==> src/rtl/elevator_pkg.sv <==
//==============================================================================
// Module      : elevator_pkg
// Description : Shared definitions for the elevator request scheduler and the
//               floor FSM it drives. Holds the floor encoding, the controller
//               state enum and the travel-direction constants.
// Revision    : 1.0 - initial release
//==============================================================================
`default_nettype none

package elevator_pkg;

    localparam int NUM_FLOORS = 4;
    localparam int FLOOR_W    = 2;

    localparam logic [FLOOR_W-1:0] FLOOR0 = 2'd0;
    localparam logic [FLOOR_W-1:0] FLOOR1 = 2'd1;
    localparam logic [FLOOR_W-1:0] FLOOR2 = 2'd2;
    localparam logic [FLOOR_W-1:0] FLOOR3 = 2'd3;

    localparam logic DIR_UP   = 1'b1;
    localparam logic DIR_DOWN = 1'b0;

    // ST_EMERG is only reachable when the emergency option is built in.
    typedef enum logic [1:0] {
        ST_IDLE  = 2'd0,
        ST_MOVE  = 2'd1,
        ST_DWELL = 2'd2,
        ST_EMERG = 2'd3
    } state_e;

endpackage

`default_nettype wire

==> src/rtl/elevator_target_select.sv <==
//==============================================================================
// Module      : elevator_target_select
// Description : Combinational SCAN target picker. Keeps the current travel
//               direction while any request lies strictly ahead of the car;
//               otherwise reverses and takes the nearest request behind.
//               Requests at the car's own floor are never selected here.
// Ports       : pending_i    - request mask to choose from
//               floor_i      - current car floor
//               dir_up_i     - current travel direction (1 = up)
//               target_nxt_o - chosen floor (floor_i when nothing found)
//               dir_up_nxt_o - direction after the choice
//               found_o      - a request other than floor_i exists
// Revision    : 1.0 - initial release
//==============================================================================
`default_nettype none

module elevator_target_select
    import elevator_pkg::*;
(
    input  logic [NUM_FLOORS-1:0] pending_i,
    input  logic [FLOOR_W-1:0]    floor_i,
    input  logic                  dir_up_i,
    output logic [FLOOR_W-1:0]    target_nxt_o,
    output logic                  dir_up_nxt_o,
    output logic                  found_o
);

    logic                 w_found_up;
    logic                 w_found_dn;
    logic [FLOOR_W-1:0]   w_up_sel;
    logic [FLOOR_W-1:0]   w_dn_sel;

    // Descending scan above the car leaves the nearest floor above as the
    // final winner; ascending scan below leaves the nearest floor below.
    always_comb begin
        w_found_up = 1'b0;
        w_found_dn = 1'b0;
        w_up_sel   = floor_i;
        w_dn_sel   = floor_i;
        for (int i = NUM_FLOORS - 1; i >= 0; i--) begin
            if (pending_i[i] && (i > int'(floor_i))) begin
                w_found_up = 1'b1;
                w_up_sel   = FLOOR_W'(i);
            end
        end
        for (int i = 0; i < NUM_FLOORS; i++) begin
            if (pending_i[i] && (i < int'(floor_i))) begin
                w_found_dn = 1'b1;
                w_dn_sel   = FLOOR_W'(i);
            end
        end
    end

    always_comb begin
        target_nxt_o = floor_i;
        dir_up_nxt_o = dir_up_i;
        found_o      = 1'b0;
        if (dir_up_i == DIR_UP) begin
            if (w_found_up) begin
                target_nxt_o = w_up_sel;
                found_o      = 1'b1;
            end else if (w_found_dn) begin
                target_nxt_o = w_dn_sel;
                dir_up_nxt_o = DIR_DOWN;
                found_o      = 1'b1;
            end
        end else begin
            if (w_found_dn) begin
                target_nxt_o = w_dn_sel;
                found_o      = 1'b1;
            end else if (w_found_up) begin
                target_nxt_o = w_up_sel;
                dir_up_nxt_o = DIR_UP;
                found_o      = 1'b1;
            end
        end
    end

endmodule

`default_nettype wire

==> src/rtl/elevator_request_scheduler.sv <==
//==============================================================================
// Module      : elevator_request_scheduler
// Description : Latches hall/car calls, dispatches the floor FSM with a SCAN
//               policy and holds the car with the door open at each served
//               floor for DWELL_CYCLES before clearing that call.
// Option      : ELEVATOR_EMERGENCY_EN - adds emergency_i and the EMERG state
//               (car held, door shut, calls still latched, dwell frozen).
// Ports       : clock_i     - clock, rising edge
//               reset_i     - asynchronous active-high reset
//               emergency_i - emergency hold (option only)
//               call_i      - per-floor call buttons
//               floor_i     - current floor from the floor FSM
//               target_o    - target floor to the FSM
//               stop_o      - 1 = FSM must not move
//               door_open_o - door open during dwell
//               pending_o   - latched request mask (call lamps)
//               dir_up_o    - travel direction, 1 = up
// Revision    : 1.0 - initial release
//==============================================================================
`default_nettype none

module elevator_request_scheduler
    import elevator_pkg::*;
#(
    parameter int DWELL_CYCLES = 8
) (
    input  logic                  clock_i,
    input  logic                  reset_i,
`ifdef ELEVATOR_EMERGENCY_EN
    input  logic                  emergency_i,
`endif
    input  logic [NUM_FLOORS-1:0] call_i,
    input  logic [FLOOR_W-1:0]    floor_i,
    output logic [FLOOR_W-1:0]    target_o,
    output logic                  stop_o,
    output logic                  door_open_o,
    output logic [NUM_FLOORS-1:0] pending_o,
    output logic                  dir_up_o
);

    localparam int               CNT_W        = (DWELL_CYCLES > 1) ? $clog2(DWELL_CYCLES) : 1;
    localparam logic [CNT_W-1:0] c_DWELL_LAST = CNT_W'(DWELL_CYCLES - 1);

    state_e                 state_q,   state_d;
    logic [NUM_FLOORS-1:0]  pending_q, pending_d;
    logic [FLOOR_W-1:0]     target_q,  target_d;
    logic                   stop_q,    stop_d;
    logic                   door_q,    door_d;
    logic                   dir_up_q,  dir_up_d;
    logic [CNT_W-1:0]       cnt_q,     cnt_d;

    logic [NUM_FLOORS-1:0]  w_sel_pending;
    logic [NUM_FLOORS-1:0]  w_call_eff;
    logic [FLOOR_W-1:0]     w_tgt_nxt;
    logic                   w_dir_nxt;
    logic                   w_found;

    // While travelling, calls arriving this cycle are folded into the choice
    // so a floor appearing just ahead of the car can still be stopped at;
    // waiting for the latch would let the FSM step past it. IDLE dispatch
    // works from the latched mask only.
    assign w_sel_pending = (state_q == ST_MOVE) ? (pending_q | call_i) : pending_q;

    elevator_target_select u_target_select (
        .pending_i    (w_sel_pending),
        .floor_i      (floor_i),
        .dir_up_i     (dir_up_q),
        .target_nxt_o (w_tgt_nxt),
        .dir_up_nxt_o (w_dir_nxt),
        .found_o      (w_found)
    );

    always_comb begin
        state_d   = state_q;
        target_d  = target_q;
        stop_d    = stop_q;
        door_d    = door_q;
        dir_up_d  = dir_up_q;
        cnt_d     = cnt_q;

        // A press at the floor being served only re-opens the door.
        w_call_eff = call_i;
        if (state_q == ST_DWELL) begin
            w_call_eff[floor_i] = 1'b0;
        end
        pending_d = pending_q | w_call_eff;

        case (state_q)
            ST_IDLE: begin
                stop_d = 1'b1;
                door_d = 1'b0;
                if (pending_q[floor_i]) begin
                    state_d  = ST_DWELL;
                    door_d   = 1'b1;
                    cnt_d    = c_DWELL_LAST;
                    target_d = floor_i;
                end else if (w_found) begin
                    state_d  = ST_MOVE;
                    stop_d   = 1'b0;
                    target_d = w_tgt_nxt;
                    dir_up_d = w_dir_nxt;
                end
            end

            ST_MOVE: begin
                if (floor_i == target_q) begin
                    state_d = ST_DWELL;
                    stop_d  = 1'b1;
                    door_d  = 1'b1;
                    cnt_d   = c_DWELL_LAST;
                end else begin
                    stop_d = 1'b0;
                    if (w_found) begin
                        target_d = w_tgt_nxt;
                        dir_up_d = w_dir_nxt;
                    end
                end
            end

            ST_DWELL: begin
                stop_d = 1'b1;
                door_d = 1'b1;
                if (call_i[floor_i]) begin
                    cnt_d = c_DWELL_LAST;
                end else if (cnt_q == '0) begin
                    pending_d[floor_i] = 1'b0;
                    state_d            = ST_IDLE;
                    door_d             = 1'b0;
                end else begin
                    cnt_d = cnt_q - 1'b1;
                end
            end

`ifdef ELEVATOR_EMERGENCY_EN
            ST_EMERG: begin
                stop_d = 1'b1;
                door_d = 1'b0;
                if (!emergency_i) begin
                    state_d = ST_IDLE;
                end
            end
`endif

            default: begin
                state_d = ST_IDLE;
                stop_d  = 1'b1;
                door_d  = 1'b0;
            end
        endcase

`ifdef ELEVATOR_EMERGENCY_EN
        // Emergency overrides everything: requests keep accumulating but
        // none is cleared, and the dwell count is held where it was.
        if (emergency_i) begin
            state_d   = ST_EMERG;
            stop_d    = 1'b1;
            door_d    = 1'b0;
            target_d  = target_q;
            dir_up_d  = dir_up_q;
            cnt_d     = cnt_q;
            pending_d = pending_q | call_i;
        end
`endif
    end

    always_ff @(posedge clock_i or posedge reset_i) begin
        if (reset_i) begin
            state_q   <= ST_IDLE;
            pending_q <= '0;
            target_q  <= FLOOR0;
            stop_q    <= 1'b1;
            door_q    <= 1'b0;
            dir_up_q  <= DIR_UP;
            cnt_q     <= '0;
        end else begin
            state_q   <= state_d;
            pending_q <= pending_d;
            target_q  <= target_d;
            stop_q    <= stop_d;
            door_q    <= door_d;
            dir_up_q  <= dir_up_d;
            cnt_q     <= cnt_d;
        end
    end

    assign target_o    = target_q;
    assign stop_o      = stop_q;
    assign door_open_o = door_q;
    assign pending_o   = pending_q;
    assign dir_up_o    = dir_up_q;

endmodule

`default_nettype wire

==> config.mk <==
export PLATFORM = ihp-sg13g2
export DESIGN_NAME = elevator_request_scheduler
export DESIGN_NICKNAME = d
export VERILOG_FILES = /design/src/rtl/elevator_pkg.sv /design/src/rtl/elevator_target_select.sv /design/src/rtl/elevator_request_scheduler.sv
export SDC_FILE = /design/constraint.sdc
export NUM_CORES = 1
export LEC_CHECK = 0
export BUFFER_PORTS_ARGS = -buffer_cell sg13g2_buf_2
export CAP_MARGIN = 5
export CORE_AREA = 18 18 81 84
export DETAILED_ROUTE_END_ITERATION = 12
export DIE_AREA = 0 0 99 102
export PLACE_DENSITY = 0.82
export SLEW_MARGIN = 20
export SYNTH_ARGS = -nofsm -noshare
export SYNTH_HDL_FRONTEND = slang
export SYNTH_SLANG_ARGS = --single-unit
==> constraint.sdc <==
create_clock -name clock_i -period 1.4 [get_ports clock_i]
set_input_delay 0.21 -clock clock_i [delete_from_list [all_inputs] [get_ports clock_i]]
set_output_delay 0.21 -clock clock_i [all_outputs]
set_load 0.05 [all_outputs]
-- Word level (Yosys, flattened, before mapping)
Index checks and enable logic that the tools add are counted.
- mux-type cells: 65
- bitwise logic cells: 5
- shift operators: 0
- equality and inequality tests: 11
- $add $sub $neg: 1
- reductions and logical operators: 15
- magnitude comparators: 8
- multiply operators: 0
- div/mod/pow operators: 0
- operators with widths (operator ; count):
    2-to-1 mux 2 bit ; 19
    2-to-1 mux 1 bit ; 28
    2-to-1 mux 4 bit ; 5
    2-to-1 mux 3 bit ; 4
    one-hot mux 3 bit (3 select lines) ; 1
    AND 4 bit ; 2
    inequality test 2 bit, second input constant ; 4
    bitwise OR 4 bit ; 2
    AND reduction 4 bit ; 2
    logical AND 1 bit ; 7
    one-hot mux 2 bit (3 select lines) ; 1
    binary-select mux 1 bit (select 2 bit) ; 2
    > comparator 2 bit, first input constant ; 2
    < comparator 1 x 2 -> 1 bit, first input constant ; 2
    inequality test 2 x 1 -> 1 bit, second input constant ; 2
    inverter 4 bit ; 1
    one-hot mux 1 bit (2 select lines) ; 2
    one-hot mux 2 bit (2 select lines) ; 1
    zero test 3 bit ; 1
    < comparator 2 x 3 -> 1 bit, second input constant ; 1
    inequality test 3 x 2 -> 1 bit, second input constant ; 1
    inequality test 3 bit, second input constant ; 1
    one-hot mux 1 bit (3 select lines) ; 1
    AND reduction 3 bit ; 1
    12 further kinds ; 12
- register bits after elaboration: 14
- bits in latches: 0
- memories kept: 0
- memory bits (read-only): 0
- RAM bits: 0

-- Depth between registers and ports, before layout
Gate-level depths: netlist of run 1.
- word-level depth: 12
- depth in mapped cells: 8
- gate-level depth less buffers: 6

-- Cells and area by module
A second synthesis of run 1 with hierarchy kept.
- cell total of the unflattened synthesis: 143
- area total of the unflattened synthesis: 2022.9 um^2
- modules (own cells, without submodules) (module ; area an instance (um^2) ; sequential area each (um^2) ; cells an instance ; instances):
    elevator_request_scheduler ; 1607.5 ; 685.8 ; 97 ; 1
    elevator_target_select ; 415.4 ; 0.0 ; 46 ; 1

-- Worst setup path after synthesis of run 1
No wires, ideal clock.
- kind: reg-to-reg
- start: register pending_q[1], in the netlist pending_o[1]
- end: register target_q[1], in the netlist target_o[1]
- stages on the path, launching flop included: 7
- path buffers: 0
- clock period less this slack: 1.243 ns
- arrival time: 1.110 ns
- setup slack: 0.157 ns
- cell sequence: dfrbpq_1 nor2_1 o21ai_1 a221oi_1 and2_1 or4_1 nand4_1
- cells in the longest elaborated chain, start to end: 11
- elaborated cells between the ends (all ways): 26
- ends and longest elaborated chain (element ; RTL line ; text):
    from (decl) ; elevator_request_scheduler.sv:45 ; logic [NUM_FLOORS-1:0] pending_q, pending_d;
    from (signal assigned) ; elevator_request_scheduler.sv:177 ; pending_q <= pending_d;
    bitwise OR 4 bit ; elevator_request_scheduler.sv:62 ; assign w_sel_pending = (state_q == ST_MOVE) ? (pending_q | call_i) : pending_q;
    2-to-1 mux 4 bit ; elevator_request_scheduler.sv:62 ;
    logical AND 1 bit ; elevator_target_select.sv:47 ; if (pending_i[i] && (i < int'(floor_i))) begin
    2-to-1 mux 2 bit or 2-to-1 mux 1 bit (tied branches) (2 in a row) ; elevator_target_select.sv:47 ;
    2-to-1 mux 2 bit or 2-to-1 mux 1 bit (tied branches) ; elevator_target_select.sv:62 ; end else if (w_found_dn) begin
    2-to-1 mux 2 bit or 2-to-1 mux 1 bit (tied branches) ; elevator_target_select.sv:59 ; if (w_found_up) begin
    2-to-1 mux 2 bit or 2-to-1 mux 1 bit (tied branches) ; elevator_target_select.sv:58 ; if (dir_up_i == DIR_UP) begin
    2-to-1 mux 2 bit ; elevator_request_scheduler.sv:97, elevator_request_scheduler.sv:113 ;
    2-to-1 mux 2 bit, on equally long branches ; elevator_request_scheduler.sv:106, elevator_request_scheduler.sv:92 ;
    one-hot mux 2 bit (2 select lines) * ; elevator_request_scheduler.sv:88 ; case (state_q)
    to (signal assigned) ; elevator_request_scheduler.sv:178 ; target_q <= target_d;
    to (decl) ; elevator_request_scheduler.sv:46 ; logic [FLOOR_W-1:0] target_q, target_d;
Mark *: on every way between the ends. The rest lies on a longest branch, timed or not. The select of a mux whose other input is x is not followed.
A chain may end at the register's enable or synchronous reset.

-- Worst setup path after layout of run 1
- start: register state_q[1]
- end: register target_q[0], in the netlist target_o[0]
- cells in the longest elaborated chain, start to end: 12
- elaborated cells between the ends (all ways): 38
- ends and longest elaborated chain (element ; RTL line ; text):
    from (decl) ; elevator_request_scheduler.sv:44 ; state_e state_q, state_d;
    from (signal assigned) ; elevator_request_scheduler.sv:176 ; state_q <= state_d;
    equality test 2 x 1 -> 1 bit ; elevator_request_scheduler.sv:62, elevator_request_scheduler.sv:88 ;
    2-to-1 mux 4 bit ; elevator_request_scheduler.sv:62 ;
    logical AND 1 bit, on equally long branches ; elevator_target_select.sv:41, elevator_target_select.sv:47 ;
    2-to-1 mux 2 bit (tied with other cells) (3 in a row) ; elevator_target_select.sv:41 ; if (pending_i[i] && (i > int'(floor_i))) begin
    2-to-1 mux 2 bit (tied with other cells) ; elevator_target_select.sv:71 ; end else if (w_found_up) begin
    2-to-1 mux 2 bit (tied with other cells) ; elevator_target_select.sv:68 ; if (w_found_dn) begin
    2-to-1 mux 2 bit or 2-to-1 mux 1 bit (tied branches) ; elevator_target_select.sv:58 ;
    2-to-1 mux 2 bit ; elevator_request_scheduler.sv:97, elevator_request_scheduler.sv:113 ;
    2-to-1 mux 2 bit, on equally long branches ; elevator_request_scheduler.sv:106, elevator_request_scheduler.sv:92 ;
    one-hot mux 2 bit (2 select lines) ; elevator_request_scheduler.sv:88 ;
Several ways; a longest one is shown, not always the timed one. The select of a mux whose other input is x is not followed.

==> metrics, run 1 <==
Net count, final=175; DRC Markers=0; Iter 0 DRT Violations=81; outcome=complete, no violations; Tap Cells=0; global routing Metal4 resource utilization=0.141%; worst slew pin tran=0.226 ns; Synth top area share=35.8%; Post-Syn Nets=150; H-tree depth=1; Worst-path clk slew=0.07 ns; # IOs=17; synthesis-stage register bit count=14; initial antenna violation count=0; layout cell share with drive strength beyond 1=12.7%; drt pass-1 iters=4; Metal4 routed WL=135 µm; global route total overflow=0; final cycle utilization of the critical path=90.5%; worst-case reg-to-reg path depth=7; total power divided by cell area=544 nW/µm²; Int Pwr=0.798 mW; Worst Setup Start Kind=register; setup violators final=0; Hold WS=0.244 ns; Max-Cap Viols=0; min cycle time layout=1.27 ns; cell accounting for the most synthesized area=dfrbpq_1; Max FO, Critical Path=4; Vias=1,061; first-pass GRT wire length=6.15 mm; area delta synth->final=9.18%; clk sinks=14; Static Leak=127 nW; Hold WC Path Type=in2reg; synthesized instance count=142; site row count=17; Synth area leaders=dfrbpq_1 36%, a21oi_1 9.0%, nor2_1 6.1%; relative slew slack=91.0%; hold path cells=3; Die ar.=10,100 µm²; CTS tree=built; kind of critical path=reg2reg; Hold Fails Final Rpt=0; worst skew pair latency=0.17 ns; Max Freq=789 MHz; syn_area_per_cell=13.5 µm²; largest net degree at the start of global routing=9; Metal2 Use GR=13.5%; Sequential Power Share=59.5%; vias per cell=6.43; Critical Path End Type=register; Final TNS setup=0 ns; total clock buffers created by CTS=3; die height=102 µm; GRT busiest layer=Metal2; Psw=0.340 mW; Die X=99 µm; routed len/inst=21.8 µm; Worst Hold Path EP=pending_o[0]; Sw Ratio=29.9%; Post-CTS Resized=0; WP data arrival=1.32 ns; initial core utilization=47.8%; post-synth cell types=27; vias in the first global route=1,053; Slew Viols, Final=0; n_diodes=0; Metal3 Wirelength=1.55 mm; Gate power share=30.8%; Synthesis Warnings=1; Max clock buf depth=2; RR Endpoint=target_o[0]; Reg2Reg Setup Slack=0.13 ns; Multi-input gate area=1080 µm²; wire length on Metal2=1.90 mm; WP data required=1.45 ns; Synth Cell Area=1920 µm²; Reg area=686 µm²; predominant post-synthesis flop cell=dfrbpq_1; RSZ-0062 raised after global routing=false; GR Util All Layers=5.32%; Metal3 usage=8.18%; placer congestion estimate=0.515; CTS root buf=buf_2; Port Buffers=16; clock network power share=9.7%; origin of the critical flop-to-flop path=state_q[1]; antenna viol nets, final=0; Fillers=250; drt total wl=3.59 mm; register area share after synthesis=35.8%; hold path start=call_i[0]; peak supply drop=3260 µV; core area=4010 µm²; Worst Skew=0.00116 ns; pins over their fanout limit=0; Post-DP HPWL=3.05 mm
what timing repair did:
item / in CTS / in global routing
hold buffers: 0 / 0
setup endpoints to repair: 0 / 1
setup buffers: 0 / 0
routing by layer:
metal / share of wire (%) / up-vias
Metal5: 0 / -
Metal4: 3.8 / 0
Metal3: 43 / 41
Metal2: 53 / 469
Metal1: - / 551
layout by cell type, fill, tap and decap left out:
master,count
a21o_1,5
a21oi_1,19
a221oi_1,3
a22oi_1,4
and2_1,3
buf_1,9
buf_2,19
buf_8,1
dfrbpq_1,14
inv_1,13
mux4_1,2
nand2_1,15
nand2b_1,4
nand3_1,3
nand3b_1,1
nand4_1,4
nor2_1,16
nor2b_1,4
nor2b_2,1
nor3_1,5
nor4_1,1
o21ai_1,10
or2_1,4
or4_1,2
xnor2_1,1
xor2_1,2
synthesized netlist by cell type, drive strengths merged (4+ instances only):
cell type and count:
dfrbpq 14, buf 6, nand4 4, nor2b 5, nor2 16, nand2 15
a22oi 4, o21ai 10, inv 13, or2 4, nor3 5, a21oi 19
a21o 5, nand2b 4
power groups by stage:
stage          combinational, mW  sequential, mW  clock [mW]
3_3_place_gp               0.337           0.682           0
3_5_place_dp               0.351           0.688           0
4_1_cts                    0.353           0.679       0.116
2_1_floorplan              0.222           0.730           0
6_report                   0.351           0.677       0.110
5_1_grt                    0.394           0.686       0.131
flip-flops by register name, summed over array words and instances, names as in the netlist:
register	flops
pending_o	4
state_q	2
dir_up_o	1
target_o	2
stop_o	1
cnt_q	3
door_open_o	1
metrics by stage:
stage	power, mW	setup WS, ns	utilization [%]	cells	cell area (µm²)
2_1_floorplan	0.952	0.157	-	142	1920
3_3_place_gp	1.02	0.156	51.5	162	2070
3_5_place_dp	1.04	0.0896	51.5	162	2070
4_1_cts	1.15	0.121	52.2	165	2090
5_1_grt	1.21	0.00747	52.2	165	2090
6_report	1.14	0.133	52.2	165	2090
cell type report:
cell class | count | share of cell area [%]
Sequential cell | 14 | 32.8
Multi-Input combinational cell | 109 | 51.4
Clock buffer | 3 | 1.30
Inverter | 13 | 3.38
Timing Repair Buffer | 26 | 11.2
worst max path at each step:
| stage | start | to | slack (ns) |
|---|---|---|---|
| 2_1_floorplan | pending_o[1] | target_o[1] | 0.16 |
| 3_3_place_gp | floor_i[0] | target_o[1] | 0.16 |
| 3_5_place_dp | floor_i[0] | target_o[1] | 0.09 |
| 4_1_cts | state_q[1] | target_o[0] | 0.12 |
| 5_1_grt | state_q[1] | target_o[0] | 0.007 |
| 6_report | state_q[1] | target_o[0] | 0.13 |
critical path, stage by stage (launching register included):
cell and delay, ns:
dfrbpq_1 0.23, nand2b_1 0.12, o21ai_1 0.14, a221oi_1 0.25
buf_1 0.17, nand4_1 0.12, nand2_1 0.05, a21o_1 0.07
logic make-up (layout without fill, tap and decap cells):
family	after synthesis	after routing	synth area share, %
compound gates	41	41	21.6
flops	14	14	35.8
xor+xnor	3	3	2.27
buf+inv	19	42	8.14
simple gates	63	63	28.3
mux	2	2	3.97
Power figures use the tool's default switching activity.
==> inputs of run 2 (changes only) <==
- CORE_AREA: 18 18 81 84 -> 20 20 83 86
- DIE_AREA: 0 0 99 102 -> 0 0 103 106
==> metrics, run 2 (synthesis gave the netlist of run 1 again) <==
outcome=complete, no violations (unchanged); # hold bufs at CTS=0 (unchanged); worst skew pair latency=0.17 ns (about the same); Max clock buf depth=2 (unchanged); worst-case reg-to-reg path depth=6 (was 7); final cycle utilization of the critical path=90.3% (was 90.5%); layout cell share with drive strength beyond 1=12.2% (was 12.7%); drt pass-1 iters=4 (unchanged); Worst Setup Start Kind=register (unchanged); CTS tree=built (unchanged); total clock buffers created by CTS=3 (unchanged); critical-path cell list=nor2b_2 -> a21oi_1 -> a21o_1 -> and2_1 -> or4_1 -> nand4_1 (was nand2b_1 -> o21ai_1 -> a221oi_1 -> buf_1 -> nand4_1 -> nand2_1 -> a21o_1); RR Endpoint=target_o[1] (was target_o[0]); kind of critical path=reg2reg (unchanged); relative slew slack=91.2% (was 91.0%); setup violators final=0 (unchanged); DRC Markers=0 (unchanged); area delta synth->final=7.95% (was 9.18%); RSZ-0062 raised after global routing=false (unchanged); site row count=16 (was 17); # IOs=17 (unchanged); Die ar.=10,900 µm² (was 10,100 µm²); Reg area=686 µm² (unchanged); max reg flops=4 (unchanged); Hold WC Path Type=in2reg (unchanged); antenna viol nets, final=0 (unchanged); hold path start=call_i[1] (was call_i[0]); max incr delay on CP=0.25 ns (about the same); largest net degree at the start of global routing=9 (unchanged); Vias=1,078 (was 1,061); H-tree depth=1 (unchanged); placer congestion estimate=0.511 (was 0.515); Port Buffers=16 (unchanged); n_diodes=0 (unchanged); post-place setup slack=0.0616 ns (was 0.0896 ns); Final WS setup=0.135 ns (was 0.133 ns); # Post-CTS Setup Buffers=0 (unchanged); Reg2Reg Setup Slack=0.14 ns (was 0.13 ns); Final TNS setup=0 ns (unchanged); Fillers=228 (was 250); drt total wl=3.87 mm (was 3.59 mm); Max Freq=791 MHz (was 789 MHz); global route total overflow=0 (unchanged); peak supply drop=3690 µV (was 3260 µV); Tap Cells=0 (unchanged); GR Util All Layers=5.09% (was 5.32%); Worst Skew=0.00342 ns (was 0.00116 ns); routed len/inst=23.6 µm (was 21.8 µm); hold path cells=3 (unchanged); Multi-input gate area=1080 µm² (unchanged); initial core utilization=50.8% (was 47.8%); Static Leak=114 nW (was 127 nW); pins over their fanout limit=0 (unchanged); origin of the critical flop-to-flop path=state_q[0] (was state_q[1]); Iter 0 DRT Violations=101 (was 81); vias in the first global route=1,024 (was 1,053); total power divided by cell area=553 nW/µm² (was 544 nW/µm²); Hold Fails Final Rpt=0 (unchanged); Post-CTS Resized=0 (unchanged); min cycle time layout=1.26 ns (was 1.27 ns); Slew Viols, Final=0 (unchanged); die height=106 µm (was 102 µm); CTS root buf=buf_2 (unchanged); slowest library cell on the worst path=dfrbpq_1 (was a221oi_1); first-pass GRT wire length=6.25 mm (was 6.15 mm); Critical Path End Type=register (unchanged); clk sinks=14 (unchanged); Worst-path clk slew=0.07 ns (about the same); Post-DP HPWL=3.16 mm (was 3.05 mm); WP data arrival=1.33 ns (was 1.32 ns); Net count, final=174 (was 175); vias per cell=6.57 (was 6.43); Max-Cap Viols=0 (unchanged); Max FO, Critical Path=7 (was 4); worst slew pin tran=0.220 ns (was 0.226 ns); Worst Hold Path EP=pending_o[1] (was pending_o[0]); most frequent cells in the layout=19 x a21oi_1, 19 x buf_2, 16 x nor2_1 (unchanged); WP data required=1.46 ns (was 1.45 ns); initial antenna violation count=0 (unchanged); core area=3770 µm² (was 4010 µm²); Die X=103 µm (was 99 µm)
-- run 2: cell count changes in the layout (fill, tap and decap cells not counted) --
cell   delta
buf_8     -1
-- run 2: worst max path at each step --
stage | startpoint | to | slack [ns] | cells after the start
6_report | state_q[0] | target_o[1] | 0.14 | 6
5_1_grt | state_q[1] | stop_o | 0.03 | 7
3_5_place_dp | floor_i[0] | target_o[1] | 0.06 | 7
2_1_floorplan | pending_o[1] | target_o[1] | 0.16 | 6
3_3_place_gp | floor_i[0] | target_o[0] | 0.12 | 9
4_1_cts | state_q[0] | target_o[1] | 0.15 | 6
-- run 2: layout make-up --
type                            instances  area share [%]
Multi-Input combinational cell        109            52.0
Sequential cell                        14            33.1
Timing Repair Buffer                   25            10.2
Inverter                               13            3.42
Clock buffer                            3            1.31
-- run 2: stage by stage --
| stage | util [%] | hold WS (ns) | instance area [µm²] | std cells | power [mW] |
|---|---|---|---|---|---|
| 6_report | 54.9 | 0.236 | 2070 | 164 | 1.15 |
| 5_1_grt | 54.9 | 0.219 | 2070 | 164 | 1.19 |
| 4_1_cts | 54.9 | 0.231 | 2070 | 164 | 1.14 |
| 3_5_place_dp | 54.1 | 0.334 | 2040 | 161 | 1.03 |
| 3_3_place_gp | 54.1 | 0.310 | 2040 | 161 | 1.02 |
| 2_1_floorplan | - | 0.292 | 1920 | 142 | 0.952 |
-- run 2: critical path: cells and delay by family, from the launching register on --
family           cells  cell delay (ns)
flip-flops           1             0.25
AO/OA/AOI/OAI        2             0.35
AND/OR/NAND/NOR      4             0.56
-- run 2: layer usage --
layer	vias up	GRT usage [%]	routed length (µm)
Metal4	0	0	107
Metal1	548	-	-
Metal5	-	0	0
Metal3	30	7.77	1730
Metal2	500	13.4	2030
-- run 2: power by group --
| group | switching [mW] | total, mW | internal (mW) |
|---|---|---|---|
| logic | 0.220 | 0.350 | 0.130 |
| clock network | 0.0746 | 0.118 | 0.0431 |
| registers | 0.0557 | 0.677 | 0.621 |
